==> config.mk <==
export PLATFORM = asap7
export DESIGN_NAME = oven_timer_ctrl_flat
export DESIGN_NICKNAME = d
export VERILOG_FILES = /design/src/rtl/oven_timer_ctrl_if.sv /design/src/rtl/oven_timer_ctrl.sv /design/src/flat_wrapper.sv
export SDC_FILE = /design/constraint.sdc
export NUM_CORES = 1
export LEC_CHECK = 0
export CAP_MARGIN = 20
export CORE_MARGIN = 1.2
export CORE_UTILIZATION = 30
export CORNER = TC
export DETAILED_ROUTE_END_ITERATION = 10
export DONT_BUFFER_PORTS = 1
export PLACE_DENSITY = 0.52
export SETUP_SLACK_MARGIN = 15.0
export SLEW_MARGIN = 20
export SYNTH_ARGS = -nofsm -noshare
export SYNTH_HDL_FRONTEND = slang
export SYNTH_SLANG_ARGS = --single-unit
==> constraint.sdc <==
# times in ps, capacitances in fF
create_clock -name clk -period 1075 [get_ports clk]
set_input_delay 268.75 -clock clk [delete_from_list [all_inputs] [get_ports clk]]
set_output_delay 268.75 -clock clk [all_outputs]
set_load 2 [all_outputs]
==> src/rtl/oven_timer_ctrl_if.sv <==
// Front-panel bundle between the keypad/door sensors, the cook-timer
// sequencer and the display/heater/buzzer consumers.
interface oven_timer_ctrl_if;
  logic        key_valid;
  logic [3:0]  key_digit;
  logic        start;
  logic        stop;
  logic        door_open;
  logic [12:0] current_time;
  logic        display_blank;
  logic        heater_on;
  logic        done_beep;
  logic [2:0]  state_o;

  // Panel side: drives keys/buttons/door and observes the timer outputs.
  modport master (
    output key_valid, key_digit, start, stop, door_open,
    input  current_time, display_blank, heater_on, done_beep, state_o
  );

  // Timer side: consumes panel inputs and owns every output.
  modport slave (
    input  key_valid, key_digit, start, stop, door_open,
    output current_time, display_blank, heater_on, done_beep, state_o
  );
endinterface

==> src/rtl/oven_timer_ctrl.sv <==
// Cook-timer sequencer: keypad time entry, 1 Hz countdown with pause/resume,
// heater enable and end-of-cook beep. All outputs come straight from flops.
module oven_timer_ctrl #(
  parameter int TICK_DIV    = 50_000_000,
  parameter int MAX_SECONDS = 3599,
  parameter int BEEP_TICKS  = 3
) (
  input  logic             clk,
  input  logic             reset_n,
  oven_timer_ctrl_if.slave bus
);

  localparam int PW = $clog2(TICK_DIV);
  localparam int BW = (BEEP_TICKS > 1) ? $clog2(BEEP_TICKS) : 1;

  typedef enum logic [2:0] {
    S_IDLE  = 3'd0,
    S_ENTRY = 3'd1,
    S_RUN   = 3'd2,
    S_PAUSE = 3'd3,
    S_DONE  = 3'd4
  } state_t;

  state_t          state_q;
  // Only the three newest digits are stored: the oldest one is already
  // folded into current_time and drops off on the next key press.
  logic [3:0]      d2_q, d1_q, d0_q;
  logic [PW-1:0]   presc_q;
  logic [BW-1:0]   beep_cnt_q;
  logic [12:0]     time_q;
  logic            blank_q;
  logic            heater_q;
  logic            beep_q;

  logic            digit_ok_d;
  logic            tick_d;
  logic            last_beep_d;
  logic            to_idle_d;
  logic [PW-1:0]   presc_d;
  logic [12:0]     entry_shift_d;

  // MM:SS digits to seconds; the seconds pair may exceed 59 (0:99 = 99 s).
  function automatic logic [12:0] entry_time(input logic [3:0] a3, input logic [3:0] a2,
                                             input logic [3:0] a1, input logic [3:0] a0);
    logic [12:0] mins;
    logic [12:0] secs;
    logic [12:0] tot;
    mins = 13'(a3) * 13'd10 + 13'(a2);
    secs = 13'(a1) * 13'd10 + 13'(a0);
    tot  = mins * 13'd60 + secs;
    return (tot > 13'(MAX_SECONDS)) ? 13'(MAX_SECONDS) : tot;
  endfunction

  assign digit_ok_d    = bus.key_valid && (bus.key_digit <= 4'd9);
  assign tick_d        = (presc_q == PW'(TICK_DIV - 1));
  assign presc_d       = tick_d ? '0 : presc_q + PW'(1);
  assign last_beep_d   = (beep_cnt_q == BW'(BEEP_TICKS - 1));
  assign entry_shift_d = entry_time(d2_q, d1_q, d0_q, bus.key_digit);

  // Every path back to IDLE clears the same state, so decide it in one place.
  always_comb begin
    to_idle_d = 1'b0;
    case (state_q)
      S_IDLE:           to_idle_d = 1'b0;
      S_ENTRY, S_PAUSE: to_idle_d = bus.stop;
      S_RUN:            to_idle_d = 1'b0;
      S_DONE:           to_idle_d = bus.stop || digit_ok_d || (tick_d && last_beep_d);
      default:          to_idle_d = 1'b1;
    endcase
  end

  // Sequencer with registered outputs; reset drops the heater immediately.
  always_ff @(posedge clk or negedge reset_n) begin
    if (!reset_n) begin
      state_q    <= S_IDLE;
      d2_q       <= '0;
      d1_q       <= '0;
      d0_q       <= '0;
      presc_q    <= '0;
      beep_cnt_q <= '0;
      time_q     <= '0;
      blank_q    <= 1'b1;
      heater_q   <= 1'b0;
      beep_q     <= 1'b0;
    end else if (to_idle_d) begin
      state_q    <= S_IDLE;
      d2_q       <= '0;
      d1_q       <= '0;
      d0_q       <= '0;
      presc_q    <= '0;
      beep_cnt_q <= '0;
      time_q     <= '0;
      blank_q    <= 1'b1;
      heater_q   <= 1'b0;
      beep_q     <= 1'b0;
    end else begin
      case (state_q)
        S_IDLE: begin
          if (digit_ok_d) begin
            state_q <= S_ENTRY;
            d2_q    <= '0;
            d1_q    <= '0;
            d0_q    <= bus.key_digit;
            time_q  <= 13'(bus.key_digit);
            blank_q <= 1'b0;
          end
        end
        S_ENTRY: begin
          // A start press shadows a same-cycle key even when it is refused.
          if (bus.start) begin
            if (time_q != 13'd0 && !bus.door_open) begin
              state_q  <= S_RUN;
              heater_q <= 1'b1;
              presc_q  <= '0;
            end
          end else if (digit_ok_d) begin
            d2_q   <= d1_q;
            d1_q   <= d0_q;
            d0_q   <= bus.key_digit;
            time_q <= entry_shift_d;
          end
        end
        S_RUN: begin
          // Pausing freezes the prescaler so resume finishes the partial second.
          if (bus.stop || bus.door_open) begin
            state_q  <= S_PAUSE;
            heater_q <= 1'b0;
          end else begin
            presc_q <= presc_d;
            if (tick_d) begin
              if (time_q <= 13'd1) begin
                state_q    <= S_DONE;
                heater_q   <= 1'b0;
                beep_q     <= 1'b1;
                beep_cnt_q <= '0;
                time_q     <= '0;
              end else begin
                time_q <= time_q - 13'd1;
              end
            end
          end
        end
        S_PAUSE: begin
          if (bus.start && !bus.door_open) begin
            state_q  <= S_RUN;
            heater_q <= 1'b1;
          end
        end
        S_DONE: begin
          presc_q <= presc_d;
          if (tick_d) beep_cnt_q <= beep_cnt_q + BW'(1);
        end
        default: ;
      endcase
    end
  end

  assign bus.current_time  = time_q;
  assign bus.display_blank = blank_q;
  assign bus.heater_on     = heater_q;
  assign bus.done_beep     = beep_q;
  assign bus.state_o       = state_q;

endmodule

==> src/flat_wrapper.sv <==
// flat-port wrapper written by rule: the top's interface ports become plain ports
module oven_timer_ctrl_flat 
#(
  parameter int TICK_DIV    = 50_000_000,
  parameter int MAX_SECONDS = 3599,
  parameter int BEEP_TICKS  = 3
)
  (clk, reset_n, bus_key_valid, bus_key_digit, bus_start, bus_stop, bus_door_open, bus_current_time, bus_display_blank, bus_heater_on, bus_done_beep, bus_state_o);
  oven_timer_ctrl_if bus_i ();
  input  logic clk;
  input  logic reset_n;
  input wire logic [$bits(bus_i.key_valid)-1:0] bus_key_valid;
  input wire logic [$bits(bus_i.key_digit)-1:0] bus_key_digit;
  input wire logic [$bits(bus_i.start)-1:0] bus_start;
  input wire logic [$bits(bus_i.stop)-1:0] bus_stop;
  input wire logic [$bits(bus_i.door_open)-1:0] bus_door_open;
  output wire logic [$bits(bus_i.current_time)-1:0] bus_current_time;
  output wire logic [$bits(bus_i.display_blank)-1:0] bus_display_blank;
  output wire logic [$bits(bus_i.heater_on)-1:0] bus_heater_on;
  output wire logic [$bits(bus_i.done_beep)-1:0] bus_done_beep;
  output wire logic [$bits(bus_i.state_o)-1:0] bus_state_o;
  assign bus_i.key_valid = bus_key_valid;
  assign bus_i.key_digit = bus_key_digit;
  assign bus_i.start = bus_start;
  assign bus_i.stop = bus_stop;
  assign bus_i.door_open = bus_door_open;
  assign bus_current_time = bus_i.current_time;
  assign bus_display_blank = bus_i.display_blank;
  assign bus_heater_on = bus_i.heater_on;
  assign bus_done_beep = bus_i.done_beep;
  assign bus_state_o = bus_i.state_o;
  oven_timer_ctrl #(.TICK_DIV(TICK_DIV), .MAX_SECONDS(MAX_SECONDS), .BEEP_TICKS(BEEP_TICKS)) u_core (.clk(clk), .reset_n(reset_n), .bus(bus_i));
endmodule
# Word level (Yosys, flattened, before mapping)
# Cells that the tools add are included.
[word_totals]
register_bits = 59
in_bits = 10
word_cells = 133
[classes]
n_addsub = 6
mul = 3
order_cmp = 3
eq_ne = 19
muxes = 60
n_reduce_logical = 32
[op_table]
columns = ["cell", "n"]
rows = [
  ["$mux W26", 5],
  ["$mux W13", 8],
  ["$pmux W26 S3", 1],
  ["$mux W4", 10],
  ["$pmux W13 S3", 1],
  ["$add A26 B1 Y26 const B", 1],
  ["$eq A26 B26 Y1 const B", 1],
  ["$mux W3", 8],
  ["$pmux W4 S2", 3],
  ["$ne A3 B1 Y1 const B", 7],
  ["$add A8 B4 Y9", 2],
  ["$mux W1", 15],
  ["$mul A4 B3 Y7 const B", 2],
  ["$add A13 B13 Y13", 1],
  ["$gt A13 B12 Y1 const B", 1],
  ["$le A13 B1 Y1 const B", 1],
  ["$mul A13 B4 Y11 const B", 1],
  ["$reduce_bool A13 Y1", 1],
  ["$sub A13 B1 Y13 const B", 1],
  ["$pmux W3 S4", 1],
  ["$reduce_and A4 Y1", 3],
  ["$reduce_and A6 Y1", 2],
  ["$reduce_bool A4 Y1", 3],
  ["$mux W2", 5],
  ["other kinds (22)", 39],
]

# Logic depth before layout (Yosys ltp)
# Gate-level depths: netlist of run 1.
[depth]
ltp_word = 10
mapped_depth = 25
mapped_depth_nobuf = 21

# Worst setup path before layout of run 1
# No wires, ideal clock.
[synth_timing]
path_type = "input -> register"
start = "in bus_key_digit[1]"
end = "reg u_core.time_q[6], in the netlist u_core.bus.current_time[6]"
arrival_ps = 794.6
required_ps = 1053.7
slack_ps = 259.1
path_stages = 19
path_buffers = 0
path_cell_list = "NAND2x1 > FAx1 > FAx1 > XNOR2x2 > XNOR2x2 > XNOR2x2 > MAJx2 > AO21x1 > OAI21x1 > FAx1 > INVx1 > FAx1 > INVx1 > AND3x1 > AND2x2 > NAND2x1 > XNOR2x2 > AND3x1 > AO221x1"
[synth_via]
elab_chain_len = 8
elab_cells_between_ends = 20
cone_classes = "add/sub (2); order compare (2); eq/ne (5); mux (6); reduce/logical (5)"
[synth_lines]
columns = ["item", "line_no", "rtl"]
rows = [
  ["start: declaration", "flat_wrapper.sv:13", "input wire logic [$bits(bus_i.key_digit)-1:0] bus_key_digit;"],
  ["$add A8 B4 Y9", "oven_timer_ctrl.sv:49", "secs = 13'(a1) * 13'd10 + 13'(a0);"],
  ["$add A13 B13 Y13", "oven_timer_ctrl.sv:50", "tot = mins * 13'd60 + secs;"],
  ["$gt A13 B12 Y1", "oven_timer_ctrl.sv:51", "return (tot > 13'(MAX_SECONDS)) ? 13'(MAX_SECONDS) : tot;"],
  ["$mux W13", "oven_timer_ctrl.sv:51", ""],
  ["$mux W13", "oven_timer_ctrl.sv:116", "end else if (digit_ok_d) begin"],
  ["$mux W13", "oven_timer_ctrl.sv:110", "if (bus.start) begin"],
  ["$pmux W13 S3", "oven_timer_ctrl.sv:97", "case (state_q)"],
  ["$mux W13", "oven_timer_ctrl.sv:85", "end else if (to_idle_d) begin"],
  ["end signal: assignment", "oven_timer_ctrl.sv:104", "time_q <= 13'(bus.key_digit);"],
  ["end signal: assignment", "oven_timer_ctrl.sv:120", "time_q <= entry_shift_d;"],
  ["end signal: assignment", "oven_timer_ctrl.sv:138", "time_q <= time_q - 13'd1;"],
  ["end: declaration", "oven_timer_ctrl.sv:30", "logic [12:0] time_q;"],
]
# Parallel ways exist; a longest one is shown, timed or not. The select of a mux whose other input is x is not followed.
# A chain may end at the register's enable or synchronous reset.

# Worst setup path after layout of run 1
[layout_timing]
start = "reg u_core.d2_q[0]"
end = "reg u_core.time_q[6], in the netlist u_core.bus.current_time[6]"
[layout_via]
elab_chain_len = 10
[layout_lines]
columns = ["item", "line_no", "rtl"]
rows = [
  ["start: declaration", "oven_timer_ctrl.sv:27", "logic [3:0] d2_q, d1_q, d0_q;"],
  ["start signal: assignment", "oven_timer_ctrl.sv:117", "d2_q <= d1_q;"],
  ["$mul A4 B3 Y7 *", "oven_timer_ctrl.sv:48", "mins = 13'(a3) * 13'd10 + 13'(a2);"],
  ["$add A8 B4 Y9 *", "oven_timer_ctrl.sv:48", ""],
  ["$mul A13 B4 Y11 *", "oven_timer_ctrl.sv:50", ""],
  ["$add A13 B13 Y13 *", "oven_timer_ctrl.sv:50", ""],
  ["$gt A13 B12 Y1", "oven_timer_ctrl.sv:51", ""],
  ["$mux W13 *", "oven_timer_ctrl.sv:51", ""],
  ["$mux W13 *", "oven_timer_ctrl.sv:116", ""],
  ["$mux W13 *", "oven_timer_ctrl.sv:110", ""],
  ["$pmux W13 S3 *", "oven_timer_ctrl.sv:97", ""],
  ["$mux W13 *", "oven_timer_ctrl.sv:85", ""],
]
# Mark *: on every way between the ends. The rest lies on a longest branch, timed or not. The select of a mux whose other input is x is not followed.

==> results of run 1 <==
-- worst max-delay path: cells and delay by family (launching register included) --
kind            cells  cell delay [ps]
fa+ha+maj           6              358
flops               1              123
buf+inv             3               84
simple gates        5              147
xor+xnor            5              192
compound gates      1               31
-- layout by cell type, fill, tap and decap left out, drive strengths merged --
cell type | Yosys | routed
OA222 | 1 | 1
OA33 | 1 | 1
AND5 | 2 | 2
TIEHI | 1 | 59
AND4 | 10 | 10
OA22 | 3 | 3
OA31 | 2 | 2
AND3 | 33 | 33
NOR2 | 26 | 26
AND2 | 27 | 27
OR5 | 5 | 5
AOI21 | 10 | 10
NAND2 | 38 | 38
NAND3 | 2 | 2
CKINVDC | 0 | 2
OR3 | 33 | 33
AO22 | 7 | 7
AO221 | 5 | 5
XNOR2 | 27 | 27
AO21 | 31 | 31
MAJ | 7 | 7
OA211 | 15 | 15
FA | 16 | 16
AOI211 | 2 | 2
AOI22 | 3 | 3
DFFASRHQN | 59 | 59
AO31 | 3 | 3
OAI21 | 27 | 27
AO32 | 4 | 4
OA21 | 19 | 19
NOR3 | 1 | 1
XOR2 | 17 | 17
OR4 | 7 | 7
INV | 63 | 68
BUF | 28 | 13
OR2 | 17 | 17
-- final cells by class --
class | instances | area, µm² | area share [%]
inverter | 63 | 2.756 | 3.509
tap | 114 | 3.324 | 4.233
sequential | 59 | 22.37 | 28.48
timing repair buffer | 4 | 0.3499 | 0.4456
clock inverter | 7 | 1.137 | 1.448
multi-input combinational | 401 | 45.10 | 57.43
tie | 59 | 2.581 | 3.286
clock buffer | 9 | 0.9185 | 1.170
-- path summary, 6_finish.rpt --
kind / startpoint / end / slack (ps) / cells past startpoint
max: u_core.d2_q[0] / u_core.bus.current_time[6] / 119 / 20
min: u_core.bus.heater_on / u_core.bus.heater_on / 57 / 1
max reg2reg: u_core.d2_q[0] / u_core.bus.current_time[6] / 119 / 20
min reg2reg: u_core.bus.heater_on / u_core.bus.heater_on / 57 / 1
max in group asynchronous: reset_n / u_core.bus.display_blank / 860 / 0
min in group asynchronous: reset_n / u_core.presc_q[11] / 177 / 0
-- flip-flops by register name (all words and copies together) (netlist names) --
name,count
u_core.presc_q,26
u_core.beep_cnt_q,2
u_core.bus.state_o,3
u_core.bus.display_blank,1
u_core.bus.done_beep,1
u_core.d1_q,4
u_core.bus.current_time,13
u_core.d2_q,4
u_core.d0_q,4
u_core.bus.heater_on,1
-- per-layer routing --
layer,vias up,track usage [%],routed length [µm]
M1,1889,-,-
M2,2860,12.91,584
M3,212,10.92,716
M4,29,1.717,111
M5,0,1.528,33
M6,0,0,0
M7,-,0,0
-- logic make-up (layout without fill, tap and decap cells) --
logic type / count (synthesis) / after routing
AO/OA/AOI/OAI: 133 / 133
other: 1 / 59
buffers and inverters: 91 / 83
adder cells (fa/ha/maj): 23 / 23
flip-flops: 59 / 59
XOR/XNOR: 44 / 44
AND/OR/NAND/NOR: 201 / 201
-- power by group --
group           total, W  leakage, nW  switching [W]  internal (W)
Combinational   0.000228         49.1       0.000124      0.000104
Clock          0.0000494         1.97      0.0000303     0.0000191
Sequential     0.0000862         8.78      0.0000237     0.0000625
Total           0.000364         59.9       0.000178      0.000186
-- through the flow --
step / instances / cell area [µm²] / utilization, % / power [W] / worst slack, ps
2_1_floorplan: 610 / 75.12 / - / 0.0003035 / 259.1
3_3_place_gp: 698 / 76.30 / 31.99 / 0.0003141 / 129.6
3_5_place_dp: 700 / 76.47 / 32.06 / 0.0003168 / 117.8
4_1_cts: 716 / 78.53 / 32.92 / 0.0003663 / 113.6
5_1_grt: 716 / 78.53 / 32.92 / 0.0003810 / 75.26
6_report: 716 / 78.53 / 32.92 / 0.0003639 / 119.0
==> impl_metrics.yaml, run 1 <==
routing:
  wl_per_cell_um: 2.020
  firstDrtPassIters: 4
  drt_iter0_markers: 102
  vias_per_cell: 6.969
  dr_total_vias: 4990
  drcViolationCount: 0
  detail-route-antenna-nets: 0
  routed_wl_um: 1446
sta:
  setup_viol: 0
  slew-limit-headroom_pct: 44.12
  tightest_slew_ps: 178.8
  report.final.slew_viol_count: 0
  fmax_ghz: 1.046
  rsz0062_at_grt: "no"
  timing.hold.ws_ps: 56.68
  finClkSkew_ps: 6.643
  hold_viol: 0
  post-route-period-util_pct: 88.93
  fin_crit_ps: 956.0
  tns_ps: 0
final_layout:
  areaGrowthSynthToFinish_pct: 8.196
  fillers: 1137
  drive_gt1_share_pct: 26.91
  num_antenna_cells: 0
  nNetsFinal: 623
place:
  place.gp.congestion: 0.5360
  dpl.hpwl_um: 1097
  portBuffers: 0
critical_path:
  max_stage_delay_ps: 149
  critical_path_class: "flop to flop"
  arrival_ps: 1003
  critPathCaptureType: "flop"
  crit_path_start_kind: "flop"
  cp_max_fo: 19
  crit_required_ps: 1122
  cpMostUsedCell: "FAx1"
  slowest_stage: "FAx1"
  crit_path_cell_trace: "NOR2x1 -> FAx1 -> INVx1 -> FAx1 -> BUFx3 -> BUFx3 -> XOR2x2 -> XNOR2x2 -> FAx1 -> FAx1 -> FAx1 -> FAx1 -> XNOR2x2 -> XNOR2x2 -> AND3x1 -> AND2x2 -> NAND2x1 -> XNOR2x2 -> AND3x1 -> AO221x1"
clock_tree:
  cts_resized: 0
  cts_root_buf: "BUFx4"
  clock_path_buffers: 2
  cts.sinks: 59
  cts_made_buffers: 9
  cts_max_level: 3
  cts_tree: "built"
  cts_hold_buf: 0
  clock_latency_ps: 66
  postCtsSetupBuffers: 0
  clk_pin_slew_ps: 25
synthesis:
  synth_warnings: 1
  synth-simple-area-share_pct: 25.23
  synth.area.top_cells: "DFFASRHQNx1 (31%), XNOR2x2 (6.0%), NAND2x1 (4.6%)"
  synth_compound_area_share_pct: 21.41
  ys.flop_type: "DFFASRHQNx1"
  synth_top_cell_area_share_pct: 30.82
  netlist_area_um2: 72.58
  yosysTopAreaCell: "DFFASRHQNx1"
  synthAdderAreaFrac_pct: 5.765
  yosysSeqAreaShare_pct: 30.82
  synth_seq_cells: 59
  synth_most_common_cell: "INVx1"
  synth_cells: 552
  synth_comb_area_leader: "simple AND/OR/NAND/NOR gates"
  synth_area_per_cell_um2: 0.1315
  synthXorXnorAreaFrac_pct: 9.723
  ys_top_cells_by_count: "INVx1 (63), DFFASRHQNx1 (59), NAND2x1 (38), AND3x1 (33), OR3x1 (33)"
  ys_async_sr_fraction_pct: 100.0
  ys_types: 41
die:
  fp-row-count: 57
  ios: 29
  initial_utilization_pct: 30.43
  die_h_um: 17.95
  core_um2: 238.5
  fp.dieW_um: 17.95
  dieArea_um2: 322.3
power:
  power_leakage_nw: 59.85
  ir_drop_mv: 2.083
  power_density_nw_per_um2: 4634
grt:
  grt_usage_pct: 5.544
  grt_max_degree: 60
  grt_pass1_wl_um: 2334
  grt_overflow: 0
  grt_pass1_vias: 4575
flow_run:
  maxCapViolations: 0
run_status:
  status: "complete, no violations"
hold_path:
  hold_path_class: "flop to flop"
(Power assumes the default switching activity.)
==> inputs of run 2 (changes only) <==
Settings changed: CORE_MARGIN 1.2 to 0.5.
==> run 2 against run 1 <==
Net effect: sequential power down 0.6%; global-route usage up 0.76 points; non-clock buffer count unchanged; register-to-register slack better by 26 ps; sequential share of layout area increased by 0.069 points; setup slack improved by 26 ps; total power is 0.30% lower; design area shrank 0.24%; sequential cell count is the same.
==> impl_metrics.yaml, run 2 (same netlist as run 1, synthesis figures left out) <==
sta:
  tns_ps: 0
  report.final.slew_viol_count: 0
  hold_viol: 0
  fmax_ghz: 1.075
  fin_ws_ps: 144.7
  rsz0062_at_grt: "no"
  setup_viol: 0
  finClkSkew_ps: 6.111
  slew-limit-headroom_pct: 41.24
  post-route-period-util_pct: 86.54
  tightest_slew_ps: 188.0
  fin_crit_ps: 930.3
die:
  fp-row-count: 57
  die_h_um: 16.55
  core_um2: 238.5
  dieArea_um2: 274.0
  ios: 29
  fp.dieW_um: 16.55
  initial_utilization_pct: 30.43
routing:
  vias_per_cell: 6.792
  drcViolationCount: 0
  dr_total_vias: 4863
  detail-route-antenna-nets: 0
  firstDrtPassIters: 4
  drt_iter0_markers: 177
  wl_per_cell_um: 1.934
  routed_wl_um: 1385
run_status:
  status: "complete, no violations"
final_layout:
  final_common_cell: "INVx1"
  nNetsFinal: 623
  layout.cells.non_filler: 716
  num_antenna_cells: 0
  areaGrowthSynthToFinish_pct: 7.935
  drive_gt1_share_pct: 26.91
  final_core_util_pct: 32.84
  largest-register: "u_core.presc_q"
  largest_reg_flops: 26
  final_cell_mix: "INVx1 (63), DFFASRHQNx1 (59), TIEHIx1 (59)"
clock_tree:
  cts.sinks: 59
  cts_tree: "built"
  postCtsSetupBuffers: 0
  cts_made_buffers: 9
  clk_pin_slew_ps: 24
  cts_resized: 0
  clock_path_buffers: 2
  clock_latency_ps: 66
  cts_root_buf: "BUFx4"
  cts_max_level: 3
  cts_hold_buf: 0
place:
  place_ws_ps: 146.4
  dp.cells: 700
  portBuffers: 0
  place.gp.congestion: 0.5537
  dpl.hpwl_um: 1068
grt:
  grt_max_degree: 60
  grt_overflow: 0
  grt_usage_pct: 6.304
  grt_pass1_vias: 4662
  grt_pass1_wl_um: 2287
critical_path:
  critPathCaptureType: "flop"
  r2r_cells: 19
  cp_max_fo: 17
  arrival_ps: 977
  critical_path_class: "flop to flop"
  crit_path_start_kind: "flop"
  crit_required_ps: 1121
hold_path:
  hold_path_class: "flop to flop"
  holdPathStages: 1
power:
  power_density_nw_per_um2: 4632
  power_leakage_nw: 59.85
  ir_drop_mv: 2.111
flow_run:
  maxCapViolations: 0
## run 2: changes by cell type in the layout (fill, tap and decap cells not counted)
cell / change
BUFx2: +1
BUFx3: -1
CKINVDCx5p33: -2
CKINVDCx6p67: +1
INVx6: +1
## run 2: final cells by class
class / count / area (µm²)
Fill cell: 1158 / 160.2
Multi-Input combinational cell: 401 / 45.10
Sequential cell: 59 / 22.37
Tap cell: 114 / 3.324
Inverter: 63 / 2.756
Tie cell: 59 / 2.581
Clock inverter: 7 / 0.9623
Clock buffer: 9 / 0.9185
Timing Repair Buffer: 4 / 0.3353
## run 2: critical path, cell delays in order (launching register included)
cell and delay [ps]:
DFFASRHQNx1 118, INVx1 34, FAx1 31, INVx1 18, FAx1 148, BUFx2 47, XOR2x2 37, XNOR2x2 37
FAx1 54, FAx1 40, FAx1 40, FAx1 41, XNOR2x2 44, XNOR2x2 31, AND3x1 29, AND2x2 28
NAND2x1 13, XNOR2x2 47, AND3x1 41, AO221x1 31
## run 2: per-layer routing
metal | share of wire [%] | global-route usage, % | wire [µm]
M2 | 41 | 14.61 | 566
M3 | 49 | 12.24 | 681
M4 | 7.1 | 2.056 | 98
M5 | 2.7 | 1.996 | 38
M6 | 0 | 0 | 0
M7 | 0 | 0 | 0
## run 2: worst paths after layout
| check | startpoint | endpoint | slack (ps) |
|---|---|---|---|
| worst max-delay path | u_core.d2_q[1] | u_core.bus.current_time[6] | 145 |
| worst min-delay path | u_core.bus.heater_on | u_core.bus.heater_on | 57 |
| worst max register to register | u_core.d2_q[1] | u_core.bus.current_time[6] | 145 |
| worst min register to register | u_core.bus.heater_on | u_core.bus.heater_on | 57 |
| max in group asynchronous | reset_n | u_core.bus.display_blank | 859 |
| min in group asynchronous | reset_n | u_core.presc_q[24] | 178 |
## run 2: metrics by stage
stage / total power (W) / hold WS (ps) / area [µm²]
3_3_place_gp: 0.0003138 / 58.73 / 76.30
6_report: 0.0003629 / 56.61 / 78.34
5_1_grt: 0.0003815 / 60.09 / 78.34
3_5_place_dp: 0.0003157 / 58.65 / 76.46
4_1_cts: 0.0003656 / 57.66 / 78.34
2_1_floorplan: 0.0003035 / 55.20 / 75.12
## run 2: report_power, final
part | total (W) | internal [W] | switching, W | leakage, nW
Clock | 0.0000497 | 0.0000193 | 0.0000304 | 2.02
Sequential | 0.0000857 | 0.0000626 | 0.0000231 | 8.78
Combinational | 0.000227 | 0.000104 | 0.000124 | 49.0
Total | 0.000363 | 0.000186 | 0.000177 | 59.8
==> inputs of run 3 (changes only) <==
Settings changed: PLACE_DENSITY 0.52 to 0.43.
==> run 3 against run 2 <==
Net effect: clock skew down 0.64 ps; clock-buffer cell count grew 1; design area rose by 0.56%; critical endpoint unchanged.
==> impl_metrics.yaml, run 3 (same netlist as run 1, synthesis figures left out) <==
die:
  fp-row-count: 57
  initial_utilization_pct: 30.43
  fp.dieW_um: 16.55
  die_h_um: 16.55
  core_um2: 238.5
  ios: 29
  dieArea_um2: 274.0
sta:
  slew-limit-headroom_pct: 40.95
  tightest_slew_ps: 189.0
  rsz0062_at_grt: "no"
  finClkSkew_ps: 5.474
  fin_crit_ps: 892.0
  tns_ps: 0
  hold_viol: 0
  post-route-period-util_pct: 82.98
  fmax_ghz: 1.121
  setup_viol: 0
  report.final.slew_viol_count: 0
  fin_ws_ps: 183.0
routing:
  detail-route-antenna-nets: 0
  routed_wl_um: 1474
  vias_per_cell: 7.061
  drt_iter0_markers: 83
  dr_total_vias: 5063
  drcViolationCount: 0
  wl_per_cell_um: 2.056
  firstDrtPassIters: 4
clock_tree:
  clk_pin_slew_ps: 24
  clock_path_buffers: 2
  cts_hold_buf: 0
  cts_tree: "built"
  cts_made_buffers: 9
  clock_latency_ps: 65
  postCtsSetupBuffers: 0
  cts.sinks: 59
  cts_max_level: 3
  cts_root_buf: "BUFx4"
  cts_resized: 0
place:
  portBuffers: 0
  place.gp.congestion: 0.5162
  place_ws_ps: 180.0
  dpl.hpwl_um: 1111
final_layout:
  drive_gt1_share_pct: 27.03
  fillers: 1147
  largest-register: "u_core.presc_q"
  final_cell_mix: "INVx1 (63), DFFASRHQNx1 (59), TIEHIx1 (59)"
  largest_reg_flops: 26
  areaGrowthSynthToFinish_pct: 8.538
  final_common_cell: "INVx1"
  num_antenna_cells: 0
  nNetsFinal: 624
power:
  power_leakage_nw: 60.34
  ir_drop_mv: 1.232
  power_density_nw_per_um2: 4685
grt:
  grt_pass1_wl_um: 2373
  grt_pass1_vias: 4604
  grt_overflow: 0
  grt_max_degree: 60
  grt_usage_pct: 6.563
critical_path:
  critPathCaptureType: "flop"
  crit_required_ps: 1122
  r2r_cells: 20
  critical_path_class: "flop to flop"
  cp_max_fo: 19
  crit_path_start_kind: "flop"
  arrival_ps: 939
  r2r_end: "u_core.bus.current_time[6]"
  rr_startpoint: "u_core.d2_q[0]"
  r2r_setup_slack_ps: 183
flow_run:
  maxCapViolations: 0
hold_path:
  min-delay-start: "u_core.bus.heater_on"
  hold_end: "u_core.bus.heater_on"
  holdPathStages: 1
  hold_path_class: "flop to flop"
run_status:
  status: "complete, no violations"
[run 3: changes by cell type in the layout (fill, tap and decap cells not counted)]
| cell | previous run | this run |
|---|---|---|
| BUFx10 | 0 | 1 |
| BUFx2 | 1 | 0 |
| BUFx3 | 3 | 5 |
| CKINVDCx5p33 | 0 | 1 |
| INVx3 | 1 | 0 |
| INVx6 | 3 | 2 |
[run 3: worst max-delay path, cell delays in order (launching register included)]
cell and delay [ps]:
DFFASRHQNx1 57, BUFx3 38, NOR2x1 22, FAx1 25, INVx1 18, FAx1 152, BUFx3 45, XOR2x2 36
XNOR2x2 37, FAx1 54, FAx1 40, FAx1 40, FAx1 40, XNOR2x2 45, XNOR2x2 31, AND3x1 29
AND2x2 28, NAND2x1 14, XNOR2x2 47, AND3x1 41, AO221x1 32
[run 3: per-stage QoR]
stage	hold slack (ps)	std cells	util, %	total power [W]	area [µm²]
finish	59.25	717	33.03	0.0003691	78.78
global route	59.97	717	33.03	0.0003875	78.78
CTS	57.84	717	33.03	0.0003720	78.78
detailed placement	57.63	701	32.10	0.0003179	76.56
global placement	57.68	699	32.03	0.0003166	76.38
floorplan	55.20	610	-	0.0003035	75.12
[run 3: area by class of cell]
cell class,instances,area (µm²),area share (%)
Tie cell,59,2.581,3.276
Tap cell,114,3.324,4.220
Inverter,63,2.756,3.498
Sequential cell,59,22.37,28.39
Clock inverter,6,1.094,1.388
Clock buffer,10,1.123,1.425
Timing Repair Buffer,5,0.4374,0.5552
Multi-Input combinational cell,401,45.10,57.25
[run 3: report_power, final]
part | internal, W | switching (W)
clock | 0.0000228 | 0.0000308
sequential | 0.0000625 | 0.0000234
combinational | 0.000104 | 0.000126
[run 3: worst max-delay path by stage]
stage / startpoint / end / slack (ps) / cells after the start
after floorplan: bus_key_digit[1] / u_core.bus.current_time[6] / 259 / 19
after global placement: u_core.d2_q[0] / u_core.bus.current_time[7] / 164 / 20
after detailed placement: u_core.d2_q[0] / u_core.bus.current_time[6] / 180 / 20
after CTS: u_core.d2_q[0] / u_core.bus.current_time[6] / 179 / 20
after global routing: u_core.d2_q[0] / u_core.bus.current_time[6] / 148 / 20
final: u_core.d2_q[0] / u_core.bus.current_time[6] / 183 / 20
[run 3: metal layers]
layer | vias up | part of all wire [%] | wire (µm) | track usage (%)
M7 | - | 0 | 0 | 0
M6 | 0 | 0 | 0 | 0
M5 | 0 | 1.4 | 21 | 1.530
M4 | 11 | 5.0 | 73 | 1.380
M3 | 184 | 50 | 737 | 13.01
M2 | 2977 | 43 | 641 | 16.10
M1 | 1891 | - | - | -
